==> src/rtl/iterative_shift_unit.sv <==
// ---------------------------------------------------------------------------
// iterative_shift_unit
//
// Purpose:
//   Multi-cycle shifter for the MIPS datapath. It moves the operand one bit
//   per clock and covers sll/srl/sra/lui and the variable forms
//   sllv/srlv/srav. The control unit issues an operation with start, stalls
//   while busy is high, and picks up OUT when done pulses.
//
// Handshake:
//   start is sampled only when the unit is idle (IDLE or DONE). A sampled
//   start latches sel, B and the shift amount. busy is high exactly while
//   the unit is shifting (RUN). done is a one-cycle pulse meaning OUT holds
//   a new result. start seen while busy is ignored.
//
// Ports:
//   clk          in   1   rising-edge clock
//   rst_n        in   1   asynchronous active-low reset
//   start        in   1   operation request
//   A            in   n   rs operand; A[SW-1:0] is the variable shift amount
//   B            in   n   rt operand; the value being shifted
//   Shamt        in   SW  instruction shamt field
//   sel          in   3   000 sll, 001 srl, 010 sra, 011 lui,
//                         100 sllv, 101 srlv, 110 srav, 111 pass B
//   busy         out  1   high while shifting
//   done         out  1   one-cycle completion pulse
//   OUT          out  n   result register, held until the next completion
//   o_dbg_state  out  2   current FSM state (0 IDLE, 1 RUN, 2 DONE)
// ---------------------------------------------------------------------------
module iterative_shift_unit #(
    parameter int n  = 32,
    parameter int SW = 5
) (
    input  logic          clk,
    input  logic          rst_n,
    input  logic          start,
    input  logic [n-1:0]  A,
    input  logic [n-1:0]  B,
    input  logic [SW-1:0] Shamt,
    input  logic [2:0]    sel,
    output logic          busy,
    output logic          done,
    output logic [n-1:0]  OUT,
    output logic [1:0]    o_dbg_state
);

    typedef enum logic [1:0] {
        S_IDLE = 2'd0,
        S_RUN  = 2'd1,
        S_DONE = 2'd2
    } state_t;

    // lui is a fixed half-word left shift.
    localparam logic [SW-1:0] LUI_AMT = SW'(n / 2);

    state_t        r_state;
    state_t        w_next;
    logic [2:0]    r_op;
    logic [n-1:0]  r_acc;
    logic [SW-1:0] r_cnt;
    logic [n-1:0]  r_out;

    logic          w_load;
    logic [SW-1:0] w_amt;
    logic [n-1:0]  w_shifted;
    logic          w_last;
    logic          w_unused_a;

    // Only the low SW bits of A form the amount; the rest are ignored.
    assign w_unused_a = ^A[n-1:SW];

    // A new operation is accepted only when the unit is not shifting.
    assign w_load = start && ((r_state == S_IDLE) || (r_state == S_DONE));

    // The count reaching one here means this edge produces the final value.
    assign w_last = (r_cnt == SW'(1));

    always_comb begin
        w_amt = '0;
        case (sel)
            3'b000, 3'b001, 3'b010: w_amt = Shamt;
            3'b011:                 w_amt = LUI_AMT;
            3'b100, 3'b101, 3'b110: w_amt = A[SW-1:0];
            default:                w_amt = '0;
        endcase
    end

    always_comb begin
        w_shifted = r_acc;
        case (r_op)
            3'b000, 3'b011, 3'b100: w_shifted = {r_acc[n-2:0], 1'b0};
            3'b001, 3'b101:         w_shifted = {1'b0, r_acc[n-1:1]};
            3'b010, 3'b110:         w_shifted = {r_acc[n-1], r_acc[n-1:1]};
            default:                w_shifted = r_acc;
        endcase
    end

    // FSM state register.
    always_ff @(posedge clk or negedge rst_n) begin
        if (!rst_n) begin
            r_state <= S_IDLE;
        end else begin
            r_state <= w_next;
        end
    end

    // FSM next state and state-decoded outputs.
    always_comb begin
        w_next = r_state;
        busy   = 1'b0;
        done   = 1'b0;
        case (r_state)
            S_IDLE: begin
                if (w_load) begin
                    w_next = (w_amt == '0) ? S_DONE : S_RUN;
                end
            end
            S_RUN: begin
                busy = 1'b1;
                if (w_last) begin
                    w_next = S_DONE;
                end
            end
            S_DONE: begin
                done = 1'b1;
                if (w_load) begin
                    w_next = (w_amt == '0) ? S_DONE : S_RUN;
                end else begin
                    w_next = S_IDLE;
                end
            end
            default: w_next = S_IDLE;
        endcase
    end

    // Datapath: operands are captured at load so later input changes are
    // invisible to an operation in flight. OUT is written only on the edge
    // that enters DONE.
    always_ff @(posedge clk or negedge rst_n) begin
        if (!rst_n) begin
            r_op  <= '0;
            r_acc <= '0;
            r_cnt <= '0;
            r_out <= '0;
        end else if (w_load) begin
            r_op  <= sel;
            r_acc <= B;
            r_cnt <= w_amt;
            if (w_amt == '0) begin
                r_out <= B;
            end
        end else if (r_state == S_RUN) begin
            r_acc <= w_shifted;
            r_cnt <= r_cnt - SW'(1);
            if (w_last) begin
                r_out <= w_shifted;
            end
        end
    end

    assign OUT         = r_out;
    assign o_dbg_state = r_state;

endmodule

==> config.mk <==
export PLATFORM = asap7
export DESIGN_NAME = iterative_shift_unit
export DESIGN_NICKNAME = d
export VERILOG_FILES = /design/src/rtl/iterative_shift_unit.sv
export SDC_FILE = /design/constraint.sdc
export NUM_CORES = 1
export LEC_CHECK = 0
export BUFFER_PORTS_ARGS = -buffer_cell BUFx2_ASAP7_75t_R
export CAP_MARGIN = 25
export CORE_MARGIN = 0.75
export CORE_UTILIZATION = 34
export CORNER = TC
export DETAILED_ROUTE_END_ITERATION = 16
export MAX_ROUTING_LAYER = M5
export SLEW_MARGIN = 20
export SYNTH_ARGS = -nofsm -noshare
export SYNTH_HDL_FRONTEND = slang
export SYNTH_SLANG_ARGS = --single-unit
==> constraint.sdc <==
# times in ps, capacitances in fF
create_clock -name clk -period 262 [get_ports clk]
set_input_delay 13.1 -clock clk [delete_from_list [all_inputs] [get_ports clk]]
set_output_delay 13.1 -clock clk [all_outputs]
set_load 2 [all_outputs]
# == Word-level counts from Yosys, hierarchy flattened ==
# Index checks and enable logic that the tools add are counted.
# op_classes
n_addsub,1
eq_ne,18
reduce_logical,15
n_mux,17
# ops
op,count
$mux 32,6
$pmux 32 s3,1
$eq 3x3->1 const B,6
$pmux 5 s3,1
$eq 3x2->1 const B,4
$mux 5,2
$reduce_or 3->1,3
$mux 2,4
$eq 3x1->1 const B,2
$logic_not 3->1,2
$pmux 2 s3,1
$eq 5x1->1 const B,1
$logic_not 5->1,1
$sub 5x1->5 const B,1
$ne 2x2->1 const B,2
$reduce_bool 2->1,2
$reduce_or 2->1,2
$reduce_and 3->1,1
$eq 2x1->1 const B,1
$eq 2x2->1 const B,1
$logic_not 2->1,1
$mux 1,2
$ne 2x1->1 const B,1
$reduce_and 2->1,1
other kinds (2),2
# totals
in_bits,75
elab_cells,56
out_inout_bits,36
ff_bits,74

# == Logic depth before layout (Yosys ltp) ==
# Gate-level depths: netlist of the first run.
# depth
depth_word,7
ltp_mapped,8
mapped_depth_nobuf,6

# == Least setup slack after synthesis of the first run ==
# No wires, ideal clock.
# synth_timing
kind,register -> register
startpoint,register r_cnt[1]
endpoint,register r_out[31] (netlist: OUT[31])
setup_ps,23.0
required_ps,239.0
stages_incl_launch_ff,7
path_buffers,1
period_less_slack_ps,275.6
t_arrival_ps,252.6
slack_ps,-13.6
path_cell_list,DFFASRHQNx1 AND3x1 AND2x2 AND3x1 NOR2x2 BUFx12f OAI21x1
# synth_via
elab_chain_len,3
# synth_rtl
item,line_no,rtl
start: declaration,60,logic [SW-1:0] r_cnt;
start signal: assignment,148,r_cnt <= w_amt;
start signal: assignment,154,r_cnt <= r_cnt - SW'(1);
$eq 5x1->1,76,assign w_last = (r_cnt == SW'(1));
$reduce_bool 2->1 (no line),-,
$reduce_and 3->1 (no line),-,
end signal: assignment,156,r_out <= w_shifted;
end: declaration,61,logic [n-1:0] r_out;
# No other way between the ends.
# A chain may end at the register's enable or synchronous reset.

# == Final worst setup path of the first run ==
# layout_timing
startpoint,register r_op[0]
endpoint,register r_out[9] (netlist: OUT[9])
# layout_via
elab_chain_len,6
word_cells_on_any_way,14
classes_between,6 x eq/ne; 4 x mux; 4 x reduce/logical
# layout_rtl
item,line_no,rtl
start: declaration,58,logic [2:0] r_op;
start signal: assignment,146,r_op <= sel;
"$eq 3x2->1, or another cell as far along",90,case (r_op)
$reduce_or 3->1 / $reduce_or 2->1 (equally long branches),90,
$pmux 32 s3 (*),90,
$mux 32 (*),155,if (w_last) begin
$mux 32 (*),152,end else if (r_state == S_RUN) begin
$mux 32 (*),145,end else if (w_load) begin
# Every way passes the cells marked *; elsewhere a longest branch is shown, timed or not. The select of a mux whose other input is x is not followed.

==> impl_metrics.csv, run 1 <==
group,metric,value,unit
logic_synthesis,syn_avg_cell_area,0.1355,um2
logic_synthesis,synth_top_area_share,0.4140,
logic_synthesis,yosysSeqAreaShare,0.4140,
die,fp-row-count,52,
drt,drt-vias-per-instance,6.562,
hold_path,hold_start,"B[4]",
timing,rsz0062_at_grt,"true",
drt,wl_m2,592,um
logic_synthesis,synth_cells,500,
setup_path,worstPathRequired,306,ps
global_route,grt_overflow_total,0,
logic_synthesis,yosys_warnings,1,
drt,ant_nets,0,
setup_path,setup.worst_path.start_class,"flop",
setup_path,worstRegToRegCells,6,
timing,slew_viol_final,0,
final_layout,diodes,0,
clock_tree,clk_path_buf_depth,2,
timing,slew_headroom,0.6386,
die,die_h,15.62,um
clock_tree,htree_levels,3,
setup_path,cp_max_fo,22,
setup_path,reg2reg_to,"OUT[9]",
global_route,grt_pass1_wl,2346,um
final_layout,final_cells,815,
die,io_pins,111,
status,status,"complete, but fails checks",
setup_path,crit_path_end_kind,"flop",
hold_path,hold_class,"input pin to flop",
die,core,197.9,um2
drt,wl,1433,um
job,cap_violations,0,
placement,gp_congestion,0.6045,
drt,vias,5348,
global_route,grt_pass1_vias,5068,
drt,wl_m4,116,um
status,violations,"setup timing",
final_layout,num-fill-cells,1029,
placement,port_buffers,83,
timing,max_freq,3756,MHz
logic_synthesis,synth_area_leaders,"DFFASRHQNx1 41%, AO21x1 9.6%, OA222x2 7.7%, OAI21x1 6.5%, AOI21x1 6.0%",
setup_path,ff2ff_setup_slack,-4,ps
power,leakage,0.05833,uW
setup_path,critPathKind,"flop to flop",
timing,fin_ws,-4.214,ps
drt,wl_m3,675,um
final_layout,utilization,0.4376,
placement,dpl.hpwl,1003,um
clock_tree,clk_latency,64,ps
final_layout,final_common_cell,"BUFx2",
power,cellPowerDensity,30540,nW/um2
timing,skew,4.503,ps
logic_synthesis,yosys.cell_types.count,30,
timing,hold_viol,0,
clock_tree,path_clk_slew,25,ps
final_layout,syn2layout_area_growth,27.80,%
drt,first_pass_iters,4,
logic_synthesis,synth_top_area_cell,"DFFASRHQNx1",
hold_path,min_path_cells,5,
placement,dp_cells,754,
final_layout,layout_common_cells,"128 x BUFx2, 74 x DFFASRHQNx1, 74 x TIEHIx1",
global_route,grt_start_max_net_pins,66,
hold_path,hold_path_end,"OUT[4]",
power,ir_worst_vdd,5.859,mV
clock_tree,cts-root-buf,"BUFx4",
clock_tree,clock-sinks,74,
die,start_util,0.3424,
die,die_w,15.62,um
timing,setup_viol,27,
drt,drt_iter0_drc,113,
clock_tree,cts_tree,"built",
final_layout,drive_above_1_share,0.3615,
clock_tree,cts_buffers,9,
setup_path,rr_startpoint,"r_op[0]",
drt,wl_per_cell,1.758,um
final_layout,stdcell_area,86.59,um2
logic_synthesis,ys_seq_elements,74,
timing,tightestPinTransition,115.7,ps
logic_synthesis,synth_area,67.75,um2
power,p_total,2644,uW
placement,placed_area,80.50,um2
timing,period_minus_slack,266.2,ps
drt,drc,0,
timing,period_share,1.016,
setup_path,crit_arrival,311,ps
timing,tns,-51.89,ps
final_layout,finalNetCount,782,
global_route,grtUsageTotal,0.09481,
die,die-area,243.9,um2
[area by class of cell]
| type | instances | area (um2) | share of cell area |
|---|---|---|---|
| clock buffers | 15 | 1.954 | 0.02256 |
| inverters | 73 | 3.222 | 0.03721 |
| multi-input cells | 315 | 33.96 | 0.3922 |
| flip-flops and latches | 74 | 28.05 | 0.3240 |
| well taps | 104 | 3.033 | 0.03502 |
| tie cells | 74 | 3.237 | 0.03738 |
| repair buffers | 160 | 13.14 | 0.1517 |
[through the flow]
step	setup WS, ps	hold WS [ps]
floorplan	-0.9424	-8.063
global placement	-9.003	16.51
detailed placement	-11.99	17.27
CTS	-1.746	2.275
global route	-9.769	2.140
finish	-4.214	2.320
[how the worst max path moves through the flow]
| stage | start | to | depth (start not counted) |
|---|---|---|---|
| 3_5_place_dp | r_op[1] | OUT[6] | 6 |
| 4_1_cts | r_op[0] | OUT[6] | 6 |
| 5_1_grt | r_op[1] | OUT[6] | 6 |
| 3_3_place_gp | r_op[1] | OUT[6] | 6 |
| 6_report | r_op[0] | OUT[9] | 6 |
| 2_1_floorplan | r_op[1] | r_acc[0] | 6 |
[flip-flops by register name (all words and copies together), names as in the netlist]
name         count
OUT             32
r_op             3
o_dbg_state      2
r_cnt            5
r_acc           32
[where the power goes]
group | internal [uW] | total, uW | switching [uW] | leakage, uW
clock | 138 | 254 | 115 | 0.00254
sequential | 572 | 719 | 148 | 0.0126
combinational | 885 | 1670 | 786 | 0.0432
total | 1600 | 2640 | 1050 | 0.0583
[worst max-delay path, cell delays in order, from the launching register on]
cell	delay, ps
DFFASRHQNx1	79
OR3x1	43
BUFx6f	29
OA222x2	35
AND2x2	22
AO21x1	24
OAI21x1	13
[cells by family (layout without fill, tap and decap cells)]
family | count (synthesis) | in the layout | synth area share
and+or+nand+nor | 129 | 129 | 0.1696
AOI/OAI and AO/OA | 185 | 185 | 0.3161
buffers and inverters | 110 | 248 | 0.09727
other | 1 | 74 | 0.0006456
xor gates and xnor gates | 1 | 1 | 0.002367
DFF | 74 | 74 | 0.4140
[synthesized netlist by cell type]
| master | number |
|---|---|
| OR2x2 | 1 |
| AO222x2 | 1 |
| INVx1 | 71 |
| NOR2x1 | 37 |
| TIEHIx1 | 1 |
| OAI21x1 | 38 |
| OR3x1 | 35 |
| BUFx2 | 31 |
| AND2x2 | 39 |
| AO21x1 | 74 |
| OA222x2 | 30 |
| BUFx3 | 2 |
| AND4x2 | 1 |
| AOI22x1 | 1 |
| AO32x1 | 1 |
| AO22x2 | 1 |
| NAND2x1 | 3 |
| AOI211x1 | 1 |
| AOI21x1 | 35 |
| AO221x1 | 1 |
| AND3x1 | 10 |
| INVx2 | 2 |
| OA22x2 | 1 |
| NOR2x2 | 1 |
| AO22x1 | 1 |
| DFFASRHQNx1 | 74 |
| BUFx12f | 3 |
| XNOR2x2 | 1 |
| AND2x4 | 2 |
| BUFx6f | 1 |
[timing repair]
| action | CTS | global route |
|---|---|---|
| hold buffers | 44 | 0 |
| pin swaps | 2 | 1 |
| hold endpoints to repair | 78 | 0 |
| setup buffers | 1 | 1 |
| resized for setup | 3 | 10 |
| setup endpoints to repair | 53 | 63 |
[per-layer routing]
metal,global-route usage,up-vias,share of wire
M6,-,0,0
M4,0.01293,62,0.081
M2,0.1754,2919,0.41
M3,0.1428,302,0.47
M7,-,-,0
M5,0.02490,0,0.034
M1,-,2065,-
Power figures use the tool's default switching activity.
==> run 2: changes to the inputs <==
Settings changed: ABC_AREA set to 1, HOLD_SLACK_MARGIN set to 8.0.
==> run 2 against run 1 <==
The run still ends with setup timing unresolved. Fmax shrank 1.1%. Largest cell class unchanged. Cell count grew 15%. Sequential share of layout area shrank 5.6 points.
==> impl_metrics.csv, run 2 <==
group,metric,value,unit
power,cellPowerDensity,27150,nW/um2
global_route,grt_pass1_wl,2770,um
final_layout,final_common_cell,"BUFx2",
logic_synthesis,syn_avg_cell_area,0.1400,um2
logic_synthesis,ys_seq_elements,74,
global_route,grtUsageTotal,0.09962,
die,io_pins,111,
die,die-area,288.3,um2
final_layout,diodes,0,
timing,max_freq,3715,MHz
hold_path,hold_class,"input pin to async pin",
power,switching_share,0.4857,
drt,vias,5685,
setup_path,rr_startpoint,"r_op[0]",
placement,gp_congestion,0.6082,
setup_path,worstRegToRegCells,9,
final_layout,finalNetCount,896,
final_layout,num-fill-cells,1252,
die,start_util,0.3428,
final_layout,syn2layout_area_growth,28.51,%
drt,drt_iter0_drc,82,
logic_synthesis,yosysSeqAreaShare,0.3443,
placement,dp_cells,858,
drt,ant_nets,0,
die,die_h,16.98,um
placement,port_buffers,83,
clock_tree,path_clk_slew,25,ps
drt,drt-vias-per-instance,6.048,
timing,skew,4.110,ps
status,status,"complete, but fails checks",
drt,wl_m3,876,um
clock_tree,htree_levels,3,
drt,wl_m2,694,um
setup_path,reg2reg_to,"OUT[28]",
power,power.net_switching,1381,uW
setup_path,crit_arrival,316,ps
clock_tree,clk_latency,65,ps
timing,period_minus_slack,269.2,ps
die,fp-row-count,57,
timing,tightestPinTransition,104.4,ps
logic_synthesis,yosysMostFrequentCell,"INVx1",
setup_path,critPathKind,"flop to flop",
setup_path,setup.worst_path.start_class,"flop",
timing,setup_viol,38,
timing,whs,9.900,ps
setup_path,cp_max_fo,6,
logic_synthesis,synth_top_area_share,0.3443,
timing,slew_viol_final,0,
logic_synthesis,synth_cells,582,
power,power_frac_seq,0.221,
setup_path,crit_path_end_kind,"flop",
job,cap_violations,0,
power,ir_worst_vdd,7.488,mV
logic_synthesis,synth_flop_cell,"DFFASRHQNx1",
die,die_w,16.98,um
setup_path,worstPathRequired,308,ps
final_layout,drive_above_1_share,0.3947,
power,clkPwrFrac,0.086,
timing,period_share,1.027,
clock_tree,clk_path_buf_depth,2,
global_route,grt_start_max_net_pins,54,
clock_tree,clock-sinks,74,
timing,fin_ws,-7.196,ps
clock_tree,cts_buffers,9,
power,p_int,1462,uW
global_route,grt_pass1_vias,5592,
drt,wl_per_cell,1.840,um
placement,place_ws,-7.789,ps
drt,wl,1730,um
global_route,grt_overflow_total,0,
placement,dpl.hpwl,1198,um
power,comb_power_share,0.693,
drt,drc,0,
clock_tree,cts-root-buf,"BUFx4",
logic_synthesis,yosys_warnings,1,
logic_synthesis,synth_area,81.47,um2
logic_synthesis,yosys-top-cells-count,"83 x INVx1, 74 x DFFASRHQNx1, 71 x NOR2x1, 43 x AO21x1, 43 x NAND2x1",
logic_synthesis,yosys.cell_types.count,29,
power,p_total,2843,uW
final_layout,layout_common_cells,"142 x BUFx2, 83 x INVx1, 74 x DFFASRHQNx1, 74 x TIEHIx1, 69 x NOR2x1",
drt,first_pass_iters,4,
drt,wl_m4,108,um
die,core,237.7,um2
logic_synthesis,synth_area_leaders,"DFFASRHQNx1 34%, NOR2x1 7.6%, NAND3x2 7.2%, AOI211x1 7.1%, NAND2x2 5.4%",
power,leakage,0.07233,uW
timing,hold_viol,0,
clock_tree,cts_tree,"built",
logic_synthesis,synthArstFlopShare,1.000,
timing,rsz0062_at_grt,"true",
logic_synthesis,synth_top_area_cell,"DFFASRHQNx1",
timing,slew_headroom,0.6737,
final_layout,final_cells,940,
status,violations,"setup timing",
setup_path,ff2ff_setup_slack,-7,ps
-- run 2: changes by cell type after synthesis, moves of 30 or more --
cell	change
AO21x1	-31
AOI211x1	+32
NAND2x1	+40
NAND2x2	+30
NOR2x1	+34
OA222x2	-30
OR3x1	-35
-- run 2: layout make-up --
| type | instances | area (um2) | share of cell area |
|---|---|---|---|
| clock buffers | 13 | 1.648 | 0.01574 |
| clock inverters | 3 | 0.2333 | 0.002228 |
| inverters | 88 | 3.937 | 0.03760 |
| multi-input cells | 380 | 46.95 | 0.4484 |
| flip-flops and latches | 74 | 28.05 | 0.2679 |
| well taps | 114 | 3.324 | 0.03175 |
| tie cells | 74 | 3.237 | 0.03091 |
| repair buffers | 194 | 17.32 | 0.1654 |
-- run 2: critical path, cell delays in order (launching register included) --
cell,delay (ps)
DFFASRHQNx1,68
BUFx3,30
NAND2x2,15
NAND2x2,16
NOR2x2,27
BUFx6f,29
NAND2x1,12
AOI21x1,25
NAND3x2,16
NAND2x2,11
-- run 2: per-stage QoR --
| step | TNS, ps | utilization | area, um2 |
|---|---|---|---|
| 4_1_cts | -77.84 | 0.4351 | 103.4 |
| 2_1_floorplan | -129.7 | - | 85.26 |
| 5_1_grt | -533.6 | 0.4405 | 104.7 |
| 3_3_place_gp | -48.76 | 0.4049 | 96.24 |
| 3_5_place_dp | -87.66 | 0.4049 | 96.24 |
| 6_report | -92.37 | 0.4405 | 104.7 |
-- run 2: layer usage --
layer  up-vias  track usage  share of wire
M7           -            -              0
M5           0      0.01989          0.029
M4          62      0.01765          0.062
M1        2237            -              -
M6           0            -              0
M2        3162       0.1735           0.40
M3         224       0.1607           0.51
-- run 2: cells by family (layout without fill, tap and decap cells) --
family | after synthesis | after routing | share of synthesized area
xor+xnor | 4 | 4 | 0.007874
buf+inv | 127 | 298 | 0.09395
compound gates | 152 | 152 | 0.2269
flops | 74 | 74 | 0.3443
simple gates | 224 | 224 | 0.3264
other cells | 1 | 74 | 0.0005369
-- run 2: worst max-delay path by stage --
stage | endpoint | start | slack [ps]
floorplan | OUT[18] | r_op[1] | -6
finish | OUT[28] | r_op[0] | -7
global route | OUT[19] | r_op[0] | -14
global placement | OUT[16] | r_op[0] | -5
CTS | OUT[18] | r_op[0] | -5
detailed placement | OUT[11] | r_op[0] | -8
-- run 2: timing repair --
| action | CTS | global route |
|---|---|---|
| cloned | 4 | 2 |
| resized for setup | 19 | 12 |
| hold buffers | 57 | 2 |
| pin swaps | 29 | 15 |
| setup buffers | 0 | 1 |
| endpoints found under the hold margin | 90 | 3 |
| endpoints found under the setup margin | 45 | 62 |
-- run 2: power by group through the flow --
stage | clock network [uW] | logic [uW] | registers, uW
after floorplan | 0 | 1520 | 638
after global placement | 0 | 1850 | 638
after detailed placement | 0 | 1860 | 638
after CTS | 249 | 1950 | 629
after global routing | 260 | 2070 | 638
final | 245 | 1970 | 629
==> run 3: changes to the inputs <==
Settings changed: CORE_MARGIN 0.75 to unset.
==> run 3 against run 2 <==
The run still ends with setup timing unresolved. Power shrank 2.6%. Critical path depth stayed put. Register-to-register slack hardly changed. Global-route usage fell by 0.61 points. Clock skew grew 0.97 ps. Via count rose by 0.81%. Hold slack worse by 0.71 ps. Worst setup slack improved by 0.30 ps. Non-clock buffer count down 1. Fmax up 0.11%. Critical path type unchanged. Largest cell class unchanged.
==> impl_metrics.csv, run 3 (synthesis gave the netlist of run 2 again) <==
group,metric,value,unit
status,status,"complete, but fails checks",
status,violations,"setup timing",
job,cap_violations,0,
timing,hold_viol,0,
clock_tree,htree_levels,3,
drt,wl,1726,um
timing,slew_viol_final,0,
drt,vias,5731,
setup_path,cp_max_fo,8,
die,start_util,0.3428,
timing,fin_ws,-6.896,ps
hold_path,hold_class,"input pin to flop",
timing,max_freq,3719,MHz
drt,drt-vias-per-instance,6.103,
clock_tree,clock-sinks,74,
global_route,grt_start_max_net_pins,58,
die,io_pins,111,
setup_path,setup.worst_path.start_class,"flop",
final_layout,num-fill-cells,1228,
setup_path,critical-path-top-delay-family,"simple AND/OR/NAND/NOR gates",
placement,port_buffers,83,
timing,tightestPinTransition,82.47,ps
timing,period_minus_slack,268.9,ps
final_layout,drive_above_1_share,0.3879,
timing,period_share,1.026,
setup_path,cpPeakStageDelay,68,ps
placement,dpl.hpwl,1213,um
die,core,237.7,um2
global_route,grt_pass1_vias,5556,
setup_path,worstPathRequired,310,ps
final_layout,layout_common_cells,"146 x BUFx2, 83 x INVx1, 74 x DFFASRHQNx1, 74 x TIEHIx1, 69 x NOR2x1",
setup_path,cp_common_cell,"NAND2x2",
timing,setup_viol,32,
die,die-area,305.5,um2
power,ir_worst_vdd,6.950,mV
placement,place_ws,-15.81,ps
power,cellPowerDensity,26810,nW/um2
placement,gp_congestion,0.5888,
drt,ant_nets,0,
setup_path,critPathKind,"flop to flop",
global_route,grt_overflow_total,0,
final_layout,syn2layout_area_growth,26.68,%
setup_path,crit_path_top_delay_cell,"DFFASRHQNx1",
clock_tree,clk_latency,66,ps
die,die_h,17.48,um
die,die_w,17.48,um
clock_tree,path_clk_slew,26,ps
timing,rsz0062_at_grt,"true",
setup_path,crit_path_end_kind,"flop",
setup_path,crit_buf_inv,2,
clock_tree,clk_path_buf_depth,2,
timing,slew_headroom,0.7423,
drt,drt_iter0_drc,108,
final_layout,finalNetCount,895,
timing,skew,5.083,ps
final_layout,diodes,0,
setup_path,crit_arrival,317,ps
drt,drc,0,
clock_tree,cts_buffers,9,
power,leakage,0.07007,uW
final_layout,final_common_cell,"BUFx2",
clock_tree,cts-root-buf,"BUFx4",
clock_tree,cts_tree,"built",
die,fp-row-count,57,
final_layout,utilization,0.4342,
timing,whs,9.188,ps
global_route,grt_pass1_wl,2792,um
drt,wl_per_cell,1.838,um
setup_path,cp_cell_sequence,"BUFx3 > NAND2x2 > NAND2x2 > NOR2x2 > BUFx6f > NAND2x1 > AOI21x1 > NAND3x1 > NAND2x2",
drt,first_pass_iters,4,
global_route,grtUsageTotal,0.09350,
run 3: cell count changes in the layout (fill, tap and decap cells not counted), moves of 2 or more:
cell | previous run | this run
BUFx3 | 26 | 22
BUFx2 | 142 | 146
INVx3 | 3 | 5
BUFx12f | 2 | 0
BUFx6f | 16 | 21
NAND3x1 | 9 | 13
NAND3x2 | 24 | 20
BUFx8 | 3 | 1
run 3: worst paths after layout:
path                              start         to  slack (ps)  depth (start not counted)
worst max-delay path            r_op[0]    OUT[29]          -7                          9
worst min-delay path              B[19]  r_acc[19]           9                          5
worst max register to register  r_op[0]    OUT[29]          -7                          9
worst min register to register  OUT[30]    OUT[30]          66                          3
max in group asynchronous         rst_n    OUT[13]         211                          5
min in group asynchronous         rst_n    OUT[25]          15                          5
run 3: repair_timing:
item	CTS	global route
pin swaps	29	8
hold endpoints to repair	86	0
cloned	5	0
hold buffers	62	0
setup endpoints to repair	62	62
setup buffers	1	0
resized for setup	22	4
run 3: through the flow:
step	cells	power, uW	TNS (ps)	instance area [um2]
4_1_cts	939	2778	-70.02	103.0
5_1_grt	939	2892	-663.6	103.2
3_5_place_dp	855	2464	-495.8	95.46
6_report	939	2768	-116.3	103.2
3_3_place_gp	855	2458	-305.5	95.46
2_1_floorplan	655	2162	-129.7	85.26
run 3: where the power goes:
group	leakage, uW	switching (uW)	internal (uW)	total, uW
Sequential	0.0124	82.2	550	632
Clock	0.00200	125	100	226
Combinational	0.0557	1140	766	1910
run 3: final cells by class:
type,instances,area [um2],area share
Multi-Input combinational cell,380,46.36,0.4492
Tie cell,74,3.237,0.03136
Inverter,88,3.937,0.03814
Clock inverter,4,0.2916,0.002825
Clock buffer,12,1.371,0.01328
Sequential cell,74,28.05,0.2718
Tap cell,114,3.324,0.03221
Timing Repair Buffer,193,16.64,0.1612
run 3: metal layers:
layer / wire length [um] / GRT usage / up-vias / part of all wire
M1: - / - / 2239 / -
M3: 850 / 0.1440 / 235 / 0.49
M4: 108 / 0.01829 / 50 / 0.063
M5: 55 / 0.01973 / 0 / 0.032
M2: 712 / 0.1684 / 3207 / 0.41
M7: 0 / - / - / 0
M6: 0 / - / 0 / 0
run 3: tightest hold or removal path: cells and delay by family:
family | cells | cell delay [ps]
AOI/OAI and AO/OA | 2 | 35
and+or+nand+nor | 1 | 11
buffers and inverters | 2 | 32
